### config.mk
export PLATFORM = ihp-sg13g2
export DESIGN_NAME = cs_product_resolver
export DESIGN_NICKNAME = d
export VERILOG_FILES = /design/src/rtl/mult_pkg.sv /design/src/rtl/cs_chunk_adder.sv /design/src/rtl/cs_product_resolver.sv
export SDC_FILE = /design/constraint.sdc
export NUM_CORES = 1
export LEC_CHECK = 0
export ABC_AREA = 1
export BUFFER_PORTS_ARGS = -buffer_cell sg13g2_buf_2
export CORE_UTILIZATION = 45
export CTS_BUF_LIST = sg13g2_buf_8
export DETAILED_ROUTE_END_ITERATION = 7
export GPL_ROUTABILITY_DRIVEN = 0
export PLACE_DENSITY_LB_ADDON = 0.3
export SLEW_MARGIN = 20
export SYNTH_ARGS = -nofsm -noshare
export SYNTH_HDL_FRONTEND = slang
export SYNTH_SLANG_ARGS = --single-unit
### constraint.sdc
create_clock -name clk -period 1.5 [get_ports clk]
set_input_delay 0.075 -clock clk [delete_from_list [all_inputs] [get_ports clk]]
set_output_delay 0.075 -clock clk [all_outputs]
set_load 0.01 [all_outputs]
### src/rtl/mult_pkg.sv
// Shared types and sizing helpers for the signed multiplier datapath.
// Used by the carry-save product resolver and its chunk adder.
package mult_pkg;

    localparam int unsigned WIDTH_DEFAULT = 16;

    typedef enum logic [1:0] {
        IDLE,
        ADD,
        DONE
    } resolver_state_t;

    function automatic int unsigned chunk_count(input int unsigned width, input int unsigned chunk);
        if (chunk == 0) begin
            return 1;
        end
        return width / chunk;
    endfunction

    // A single-chunk build still needs a one-bit counter to keep the datapath legal.
    function automatic int unsigned counter_width(input int unsigned nchunk);
        if (nchunk <= 1) begin
            return 1;
        end
        return $clog2(nchunk);
    endfunction

endpackage

### src/rtl/cs_chunk_adder.sv
// Combinational CHUNK-bit adder with carry-in and carry-out.
// One slice of the sequential carry-propagate add in the product resolver.
module cs_chunk_adder #(
    parameter int unsigned CHUNK = 4
) (
    input  logic [CHUNK-1:0] a,
    input  logic [CHUNK-1:0] b,
    input  logic             cin,
    output logic [CHUNK-1:0] sum,
    output logic             cout
);

    logic [CHUNK:0] total;

    always_comb begin
        total = {1'b0, a} + {1'b0, b} + {{CHUNK{1'b0}}, cin};
        sum   = total[CHUNK-1:0];
        cout  = total[CHUNK];
    end

endmodule

### src/rtl/cs_product_resolver.sv
// Resolves a carry-save row pair into a two's-complement product using a
// sequential carry-propagate adder that handles CHUNK bits per cycle.
module cs_product_resolver
    import mult_pkg::*;
#(
    parameter int unsigned WIDTH = WIDTH_DEFAULT,
    parameter int unsigned CHUNK = 4
) (
    input  logic             clk,
    input  logic             rst_n,
    input  logic             in_valid,
    output logic             in_ready,
    input  logic [WIDTH-1:0] pp0,
    input  logic [WIDTH-1:0] pp1,
    output logic             out_valid,
    input  logic             out_ready,
    output logic [WIDTH-1:0] product,
    output logic             busy
);

    localparam int unsigned NCHUNK = chunk_count(WIDTH, CHUNK);
    localparam int unsigned CW     = counter_width(NCHUNK);
    localparam logic [CW-1:0] LAST = CW'(NCHUNK - 1);

    generate
        if (CHUNK == 0 || (WIDTH % CHUNK) != 0) begin : g_bad_chunk
            $error("cs_product_resolver: CHUNK must be non-zero and divide WIDTH");
        end
    endgenerate

    resolver_state_t  state_q, state_d;
    logic [WIDTH-1:0] a_q, a_d;
    logic [WIDTH-1:0] b_q, b_d;
    logic [WIDTH-1:0] product_q, product_d;
    logic             carry_q, carry_d;
    logic [CW-1:0]    cnt_q, cnt_d;
    logic             out_valid_q, out_valid_d;
    logic             busy_q, busy_d;

    logic [CHUNK-1:0] a_chunk;
    logic [CHUNK-1:0] b_chunk;
    logic [CHUNK-1:0] sum_chunk;
    logic             chunk_cout;

    // Ready depends only on state and out_ready, never on in_valid.
    always_comb begin
        in_ready = (state_q == IDLE) || ((state_q == DONE) && out_ready);
    end

    always_comb begin
        a_chunk = a_q[cnt_q*CHUNK +: CHUNK];
        b_chunk = b_q[cnt_q*CHUNK +: CHUNK];
    end

    cs_chunk_adder #(
        .CHUNK(CHUNK)
    ) u_chunk_adder (
        .a   (a_chunk),
        .b   (b_chunk),
        .cin (carry_q),
        .sum (sum_chunk),
        .cout(chunk_cout)
    );

    always_comb begin
        state_d     = state_q;
        a_d         = a_q;
        b_d         = b_q;
        product_d   = product_q;
        carry_d     = carry_q;
        cnt_d       = cnt_q;
        out_valid_d = out_valid_q;
        busy_d      = busy_q;

        case (state_q)
            IDLE: begin
                if (in_valid) begin
                    state_d     = ADD;
                    a_d         = pp0;
                    b_d         = pp1;
                    carry_d     = 1'b0;
                    cnt_d       = '0;
                    busy_d      = 1'b1;
                    out_valid_d = 1'b0;
                end
            end
            ADD: begin
                product_d[cnt_q*CHUNK +: CHUNK] = sum_chunk;
                carry_d = chunk_cout;
                if (cnt_q == LAST) begin
                    // Carry out of the top chunk is the carry-save wraparound; it is dropped here.
                    state_d     = DONE;
                    cnt_d       = '0;
                    out_valid_d = 1'b1;
                    busy_d      = 1'b0;
                end else begin
                    cnt_d = cnt_q + 1'b1;
                end
            end
            DONE: begin
                if (out_ready) begin
                    if (in_valid) begin
                        state_d     = ADD;
                        a_d         = pp0;
                        b_d         = pp1;
                        carry_d     = 1'b0;
                        cnt_d       = '0;
                        busy_d      = 1'b1;
                        out_valid_d = 1'b0;
                    end else begin
                        state_d     = IDLE;
                        out_valid_d = 1'b0;
                    end
                end
            end
            default: begin
                state_d     = IDLE;
                out_valid_d = 1'b0;
                busy_d      = 1'b0;
            end
        endcase
    end

    always_ff @(posedge clk or negedge rst_n) begin
        if (!rst_n) begin
            state_q     <= IDLE;
            a_q         <= '0;
            b_q         <= '0;
            product_q   <= '0;
            carry_q     <= 1'b0;
            cnt_q       <= '0;
            out_valid_q <= 1'b0;
            busy_q      <= 1'b0;
        end else begin
            state_q     <= state_d;
            a_q         <= a_d;
            b_q         <= b_d;
            product_q   <= product_d;
            carry_q     <= carry_d;
            cnt_q       <= cnt_d;
            out_valid_q <= out_valid_d;
            busy_q      <= busy_d;
        end
    end

    always_comb begin
        out_valid = out_valid_q;
        product   = product_q;
        busy      = busy_q;
    end

endmodule
==> impl_metrics.py, run 1 <==
metrics = {
    "grt": {
        "grt_pass1_vias": 1929,
        "grt_usage": 0.05961,
        "grt-ovfl-total": 0,
        "grt_start_max_net_pins": 9,
        "antenna_found_initial": 0,
        "grt_first_pass_wirelength_mm": 11.81,
    },
    "sta": {
        "slew_headroom": 0.8596,
        "period_needed_ps": 1323,
        "drv_fanout": 0,
        "maxSlewViolCount": 0,
        "skew_ps": 2.375,
        "final-setup-viol-count": 0,
        "hold_viol_final": 0,
        "min_period_over_period": 0.8817,
        "fin_ws_ps": 177.5,
        "clock.fmax_mhz": 756.1,
        "worst_slew_pin_slew_ps": 352.1,
        "rsz0062_at_grt": "no",
        "finalSetupTns_ps": 0,
    },
    "pwr": {
        "power_frac_comb": 0.339,
        "total_power_uw": 6040,
        "p_clk_frac": 0.127,
        "power_density_mw_per_mm2": 1152,
        "intPower_uw": 4357,
        "ir_drop_mv": 15.95,
        "switchingPower_uw": 1683,
        "switching_share": 0.2786,
        "seq_power_share": 0.535,
        "leakage_uw": 0.2875,
    },
    "final_layout": {
        "drive_above_1_share": 0.2848,
        "nets": 338,
        "n_antenna_cell": 0,
        "final_cell_mix": "buf_2, dfrbpq_1, mux2_1, nand2_1, nor2_1",
        "fillers": 505,
        "area.growth.synth_to_final_pct": 17.92,
        "layout.cells.most_common": "buf_2",
    },
    "run_status": {
        "status": "complete, no violations",
    },
    "routing": {
        "detail_route.first_pass.iterations": 4,
        "vias": 1706,
        "wirelength_mm": 7.360,
        "wl_per_cell_um": 24.37,
        "ant_nets": 0,
        "drt-vias-per-instance": 5.649,
        "drt_drc_violations_left": 0,
        "drt-initial-drc-count": 88,
    },
    "clocking": {
        "clock-sinks": 54,
        "cts_tree": "built",
        "root_buffer": "buf_8",
        "insertion_delay_ps": 170,
        "ctsHoldBuffers": 0,
        "post-cts-setup-buffer-count": 0,
        "clk_path_buf_depth": 2,
        "clk_pin_slew_ps": 30,
        "h-tree-depth": 3,
        "cts_buffers": 9,
    },
    "floorplan": {
        "num_tap_cells": 0,
        "core.rowCount": 25,
        "die-area_sq_mm": 0.01806,
        "ios": 55,
        "initial_utilization": 0.4757,
        "die_x_um": 134.4,
        "die_h_um": 134.4,
        "core_area_sq_mm": 0.009344,
    },
    "logic_synthesis": {
        "ys_seq_elements": 54,
        "syn-instance-count": 221,
        "synth.distinct_cells": 22,
        "synth-seq-area-share": 0.5951,
        "synth_area_sq_mm": 0.004445,
        "syn_avg_cell_area_sq_um": 20.11,
        "syn-num-nets": 257,
        "synth_warnings": 1,
    },
    "critical_path": {
        "ff2ff_path_depth": 9,
        "crit_start": "cnt_q[0]",
        "reg2reg_from": "cnt_q[0]",
        "crit_path_end": "product[6]",
        "regToRegSetupSlack_ps": 180,
        "start_kind": "flip-flop",
        "cp-end-kind": "flip-flop",
        "cp.arrival_ps": 1370,
        "reg2reg_to": "product[6]",
        "worstPathRequired_ps": 1550,
        "worstPathMaxFanout": 8,
        "worstSetupPathType": "flip-flop to flip-flop",
    },
    "placed_design": {
        "pre_cts_ws_ps": 122.9,
        "hpwlAfterDp_mm": 6.021,
        "io_buffers": 54,
    },
    "run": {
        "maxCapViolCount": 0,
    },
    "worst_hold_path": {
        "hp-class": "input pin to flip-flop",
    },
}
## cell type report
type / instances / area, sq um / area share
Inverter: 15 / 94.35 / 0.01800
Multi-Input combinational cell: 146 / 1608 / 0.3067
Timing Repair Buffer: 76 / 667.7 / 0.1274
Clock inverter: 2 / 10.89 / 0.002077
Sequential cell: 54 / 2649 / 0.5054
Clock buffer: 9 / 212.3 / 0.04050
## worst min-delay path by stage
stage                        from  slack [ps]      end  cells after the start
after floorplan             rst_n         170   a_q[0]                      0
after global placement    pp1[13]         250  b_q[13]                      3
after detailed placement  pp1[13]         260  b_q[13]                      3
after CTS                 pp1[13]          80  b_q[13]                      3
after global routing      pp1[13]          80  b_q[13]                      3
final                     pp1[13]          80  b_q[13]                      3
## cell families after synthesis
family,share of synthesized area
flip-flops,0.5951
AND/OR/NAND/NOR,0.1449
AO/OA/AOI/OAI,0.06565
multiplexers,0.1347
buffers and inverters,0.04327
XOR/XNOR,0.01633
## power by group through the flow
| stage | Combinational (uW) | Sequential, uW | Clock, uW |
|---|---|---|---|
| 2_1_floorplan | 1560 | 3180 | 0 |
| 3_3_place_gp | 2020 | 3260 | 0 |
| 3_5_place_dp | 2070 | 3250 | 0 |
| 4_1_cts | 2070 | 3240 | 784 |
| 5_1_grt | 2300 | 3300 | 853 |
| 6_report | 2050 | 3230 | 765 |
## routing by layer
metal / track usage / wire length [um] / vias to the layer above
Metal4: 0.0007823 / 102 / 0
Metal2: 0.1366 / 3629 / 738
Metal5: 0 / 0 / -
Metal3: 0.1043 / 3628 / 21
Metal1: - / - / 947
## critical path, stage by stage, from the launching register on
cell and delay [ps]:
dfrbpq_2 230, nor2_2 190, nand2_2 80, nand2_2 40, nor2_2 50, nor2_2 70
a21oi_2 50, o21ai_1 130, xor2_1 220, mux2_1 140
## stage by stage
| stage | utilization | hold slack (ps) | cells | instance area, sq um |
|---|---|---|---|---|
| floorplan | - | 172.0 | 221 | 4445 |
| global placement | 0.5367 | 254.7 | 291 | 5015 |
| detailed placement | 0.5367 | 259.4 | 291 | 5015 |
| CTS | 0.5606 | 77.37 | 302 | 5238 |
| global route | 0.5610 | 77.82 | 302 | 5242 |
| finish | 0.5610 | 84.91 | 302 | 5242 |
## what timing repair did
action / in CTS / in global routing
endpoints found under the setup margin: 0 / 5
gates resized for setup: 0 / 2
hold endpoints to repair: 0 / 0
## sequential cells by signal, summed over array words and instances (netlist names)
register  cells
cnt_q         2
busy          1
product      16
carry_q       1
a_q          16
b_q          16
state_q       2
## cells in the mapped netlist
| library cell | instances | area share |
|---|---|---|
| dfrbpq_1 | 54 | 0.60 |
| mux2_1 | 33 | 0.13 |
| nand2_1 | 26 | 0.042 |
| nor2_1 | 23 | 0.038 |
| a21oi_1 | 16 | 0.033 |
| inv_1 | 12 | 0.015 |
| nand3_1 | 10 | 0.020 |
| a22oi_1 | 8 | 0.020 |
| nand2_2 | 7 | 0.017 |
| nor2_2 | 6 | 0.015 |
| o21ai_1 | 5 | 0.010 |
| buf_1 | 4 | 0.0065 |
| nand2b_1 | 3 | 0.0061 |
| xor2_1 | 3 | 0.0098 |
| inv_4 | 2 | 0.0049 |
| nor2b_1 | 2 | 0.0041 |
| xnor2_1 | 2 | 0.0065 |
| a21oi_2 | 1 | 0.0033 |
| buf_16 | 1 | 0.010 |
| buf_8 | 1 | 0.0053 |
| inv_2 | 1 | 0.0016 |
| nand4_1 | 1 | 0.0024 |
No activity file was read; power rests on OpenSTA's default activity.
==> inputs of run 2 (changes only) <==
- CELL_PAD_IN_SITES_DETAIL_PLACEMENT: unset -> 1
- CELL_PAD_IN_SITES_GLOBAL_PLACEMENT: unset -> 1
- CORE_ASPECT_RATIO: unset -> 0.7
==> run 2 against run 1 <==
  * Die area is 0.61% higher
  * Clock-buffer cell count stayed put
  * Clock skew is 0.77 ps higher
  * Non-clock buffer count is 2 higher
==> impl_metrics.py, run 2 (synthesized netlist as in run 1, its figures left out) <==
metrics = {
    "run_status": {
        "status": "complete, no violations",
    },
    "placed_design": {
        "io_buffers": 54,
        "hpwlAfterDp_mm": 6.307,
        "place_area_sq_mm": 0.004995,
    },
    "run": {
        "maxCapViolCount": 0,
    },
    "final_layout": {
        "drive_above_1_share": 0.2895,
        "layout.cells.most_common": "buf_2",
        "final_cell_mix": "buf_2, dfrbpq_1, mux2_1, nand2_1, nor2_1",
        "area.growth.synth_to_final_pct": 18.73,
        "design_area_sq_mm": 0.005278,
        "nets": 340,
        "n_antenna_cell": 0,
    },
    "routing": {
        "detail_route.first_pass.iterations": 4,
        "drt-vias-per-instance": 5.599,
        "wirelength_mm": 7.796,
        "drt_drc_violations_left": 0,
        "drt-initial-drc-count": 61,
        "vias": 1702,
        "ant_nets": 0,
        "wl_per_cell_um": 25.64,
    },
    "floorplan": {
        "die-area_sq_mm": 0.01817,
        "core.rowCount": 21,
        "ios": 55,
        "core_area_sq_mm": 0.009373,
        "die_x_um": 153.8,
        "num_tap_cells": 0,
        "initial_utilization": 0.4743,
        "die_h_um": 118.2,
    },
    "grt": {
        "grt_pass1_vias": 1978,
        "busiest_layer": "Metal2",
        "grt_first_pass_wirelength_mm": 12.46,
        "grt_usage": 0.06258,
        "grt_start_max_net_pins": 9,
        "grt-ovfl-total": 0,
        "antenna_found_initial": 0,
        "use_metal4": 0,
        "metal3_usage": 0.1097,
        "grt_use_metal2": 0.1446,
    },
    "sta": {
        "period_needed_ps": 1342,
        "worst_slew_pin_slew_ps": 336.2,
        "skew_ps": 3.143,
        "min_period_over_period": 0.8950,
        "final-setup-viol-count": 0,
        "slew_headroom": 0.8659,
        "finalSetupTns_ps": 0,
        "hold_viol_final": 0,
        "maxSlewViolCount": 0,
        "rsz0062_at_grt": "no",
        "drv_fanout": 0,
        "clock.fmax_mhz": 744.9,
    },
    "critical_path": {
        "worstPathRequired_ps": 1560,
        "cp-end-kind": "flip-flop",
        "cp.arrival_ps": 1400,
        "worstPathMaxFanout": 6,
        "worstSetupPathType": "flip-flop to flip-flop",
        "start_kind": "flip-flop",
    },
    "clocking": {
        "cts_buffers": 9,
        "h-tree-depth": 3,
        "insertion_delay_ps": 180,
        "clock-sinks": 54,
        "cts_tree": "built",
        "clk_path_buf_depth": 2,
        "clk_pin_slew_ps": 30,
        "root_buffer": "buf_8",
    },
    "worst_hold_path": {
        "hp-class": "input pin to flip-flop",
    },
}
[run 2: cell count changes in the layout (fill, tap and decap cells not counted)]
cell,delta
buf_2,+2
buf_4,-2
buf_8,+2
[run 2: final cells by class]
type | count | area (sq um)
clock buffers | 9 | 212.3
clock inverters | 2 | 10.89
fillers | 590 | 4095
inverters | 15 | 94.35
multi-input cells | 146 | 1608
flip-flops and latches | 54 | 2649
repair buffers | 78 | 704.0
[run 2: what timing repair did]
item,in CTS,in global routing
hold buffers,0,0
resized for setup,0,3
setup buffers,0,5
setup endpoints to repair,0,13
[run 2: worst paths after layout]
kind | from | endpoint | slack [ps] | cells past startpoint
min | pp1[13] | b_q[13] | 80 | 3
max in group asynchronous | rst_n | a_q[14] | 930 | 3
min in group asynchronous | rst_n | a_q[1] | 110 | 1
max | cnt_q[1] | product[10] | 160 | 10
min reg2reg | busy | busy | 300 | 2
max reg2reg | cnt_q[1] | product[10] | 160 | 10
[run 2: worst max-delay path, stage by stage (launching register included)]
cell and delay (ps):
dfrbpq_2 230, buf_2 130, nand2_2 90, nor2_1 70
a21oi_1 40, nor2b_1 80, inv_1 40, nor2_1 40
o21ai_1 140, xor2_1 230, mux2_1 140
[run 2: per-layer routing]
metal,routed length (um),vias up
Metal1,-,954
Metal2,3890,742
Metal3,3888,6
Metal4,17,0
Metal5,0,-
[run 2: metrics by stage]
step | instances | hold slack, ps | worst slack, ps | utilization
after floorplan | 221 | 172.0 | 316.1 | -
after global placement | 288 | 257.4 | 111.2 | 0.5329
after detailed placement | 288 | 255.5 | 36.17 | 0.5329
after CTS | 299 | 66.68 | 28.67 | 0.5567
after global routing | 304 | 66.06 | 0.9057 | 0.5631
final | 304 | 75.86 | 157.6 | 0.5631
Power of run 2 is not shown: default switching activity piles up to over one toggle a cycle in this logic, so the estimate is an artifact.
==> inputs of run 3 (changes only) <==
- CORE_UTILIZATION: 45 -> 25
==> run 3 against run 2 <==
  * Critical path depth is 1 lower
  * Via count is 4.8% higher
  * Register-to-register slack worse by 20 ps
  * Global-route usage is 1.8 points lower
  * Design area hardly changed
  * Non-clock buffer count is 4 higher
  * Maximum frequency is 1.7% lower
  * Die area is 57% higher
  * Core utilization is 26 points lower
  * Clock-buffer cell count stayed put
==> impl_metrics.py, run 3 (synthesized netlist as in run 1, its figures left out) <==
metrics = {
    "run_status": {
        "status": "complete, no violations",
    },
    "clocking": {
        "clock-sinks": 54,
        "ctsHoldBuffers": 0,
        "h-tree-depth": 3,
        "clk_path_buf_depth": 2,
        "insertion_delay_ps": 180,
        "cts_tree": "built",
        "root_buffer": "buf_8",
        "cts_buffers": 9,
        "clk_pin_slew_ps": 30,
    },
    "final_layout": {
        "regArea_sq_mm": 0.002649,
        "drive_above_1_share": 0.2825,
        "multi_input_area_sq_mm": 0.001608,
        "nets": 344,
        "fin_util": 0.3029,
        "final_cell_mix": "buf_2, dfrbpq_1, mux2_1, nand2_1",
        "layout.cells.most_common": "buf_2",
        "fillers": 1249,
        "area.growth.synth_to_final_pct": 18.69,
        "design_area_sq_mm": 0.005276,
        "n_antenna_cell": 0,
    },
    "pwr": {
        "switching_share": 0.2911,
        "leakage_uw": 0.7596,
        "p_clk_frac": 0.128,
        "total_power_uw": 6179,
        "power_density_mw_per_mm2": 1171,
        "switchingPower_uw": 1799,
        "power_frac_comb": 0.349,
        "ir_drop_mv": 11.34,
        "intPower_uw": 4380,
        "seq_power_share": 0.523,
    },
    "run": {
        "maxCapViolCount": 0,
    },
    "floorplan": {
        "die-area_sq_mm": 0.02849,
        "num_tap_cells": 0,
        "initial_utilization": 0.2552,
        "ios": 55,
        "core.rowCount": 29,
        "die_x_um": 194.4,
        "core_area_sq_mm": 0.01742,
        "die_h_um": 146.6,
    },
    "routing": {
        "drt-initial-drc-count": 61,
        "drt-vias-per-instance": 5.789,
        "ant_nets": 0,
        "detail_route.first_pass.iterations": 4,
        "drt_drc_violations_left": 0,
        "vias": 1783,
        "wirelength_mm": 9.097,
        "wl_per_cell_um": 29.54,
    },
    "grt": {
        "grt_usage": 0.04480,
        "antenna_found_initial": 0,
        "grt-ovfl-total": 0,
        "grt_first_pass_wirelength_mm": 13.87,
        "grt_pass1_vias": 2065,
        "grt_start_max_net_pins": 9,
    },
    "sta": {
        "min_period_over_period": 0.9102,
        "worst_slew_pin_slew_ps": 309.8,
        "slew_headroom": 0.8764,
        "skew_ps": 1.785,
        "clock.fmax_mhz": 732.4,
        "maxSlewViolCount": 0,
        "hold_viol_final": 0,
        "finalSetupTns_ps": 0,
        "drv_fanout": 0,
        "final-setup-viol-count": 0,
        "period_needed_ps": 1365,
    },
    "critical_path": {
        "worstPathRequired_ps": 1560,
        "cp-end-kind": "flip-flop",
        "reg2reg_from": "cnt_q[1]",
        "cp.arrival_ps": 1420,
        "worstSetupPathType": "flip-flop to flip-flop",
        "crit_start": "cnt_q[1]",
        "worstPathMaxFanout": 6,
        "start_kind": "flip-flop",
    },
    "worst_hold_path": {
        "worstHoldStart": "pp0[13]",
        "hp-class": "input pin to flip-flop",
    },
    "placed_design": {
        "hpwlAfterDp_mm": 7.434,
        "place_area_sq_mm": 0.005031,
        "io_buffers": 54,
    },
}
-- run 3: metrics by stage --
step | cells | setup slack [ps] | hold WS, ps
after floorplan | 221 | 316.1 | 172.0
after global placement | 295 | 100.9 | 262.5
after detailed placement | 295 | 57.37 | 265.8
after CTS | 306 | 44.29 | 75.88
after global routing | 308 | -0.5279 | 71.81
final | 308 | 134.7 | 84.01
-- run 3: worst max-delay path: stages (launching register included) --
cell,delay (ps)
dfrbpq_2,230
buf_2,130
nand3_1,90
nand2_1,60
nor2_2,50
nand2_2,40
a21oi_2,80
o21ai_1,170
xor2_1,250
mux2_1,140
-- run 3: path summary, 6_finish.rpt --
check	end	slack [ps]	cells past startpoint
max	product[2]	130	9
min	a_q[13]	80	3
max reg2reg	product[2]	130	9
min reg2reg	state_q[1]	290	1
max in group asynchronous	product[10]	900	3
min in group asynchronous	cnt_q[1]	90	1
-- run 3: cell type report --
class	instances	area share
inverter	15	0.01788
clock buffer	9	0.04023
timing repair buffer	82	0.1331
clock inverter	2	0.002063
multi-input combinational	146	0.3047
sequential	54	0.5021
-- run 3: power by group through the flow --
stage | clock network (uW) | logic, uW | registers [uW]
6_report | 790 | 2160 | 3230
5_1_grt | 855 | 2450 | 3320
4_1_cts | 805 | 2190 | 3250
3_5_place_dp | 0 | 2180 | 3260
3_3_place_gp | 0 | 2140 | 3270
2_1_floorplan | 0 | 1560 | 3180
-- run 3: timing repair --
action                     in CTS  in global routing
setup buffers                   0                  2
gates resized for setup         0                  4
setup endpoints to repair       0                  9
-- run 3: metal layers --
layer   track usage  wire, um  vias to the layer above
Metal1            -         -                      960
Metal5            0         0                        -
Metal3      0.08448      4679                        4
Metal2      0.09516      4400                      819
Metal4            0        17                        0
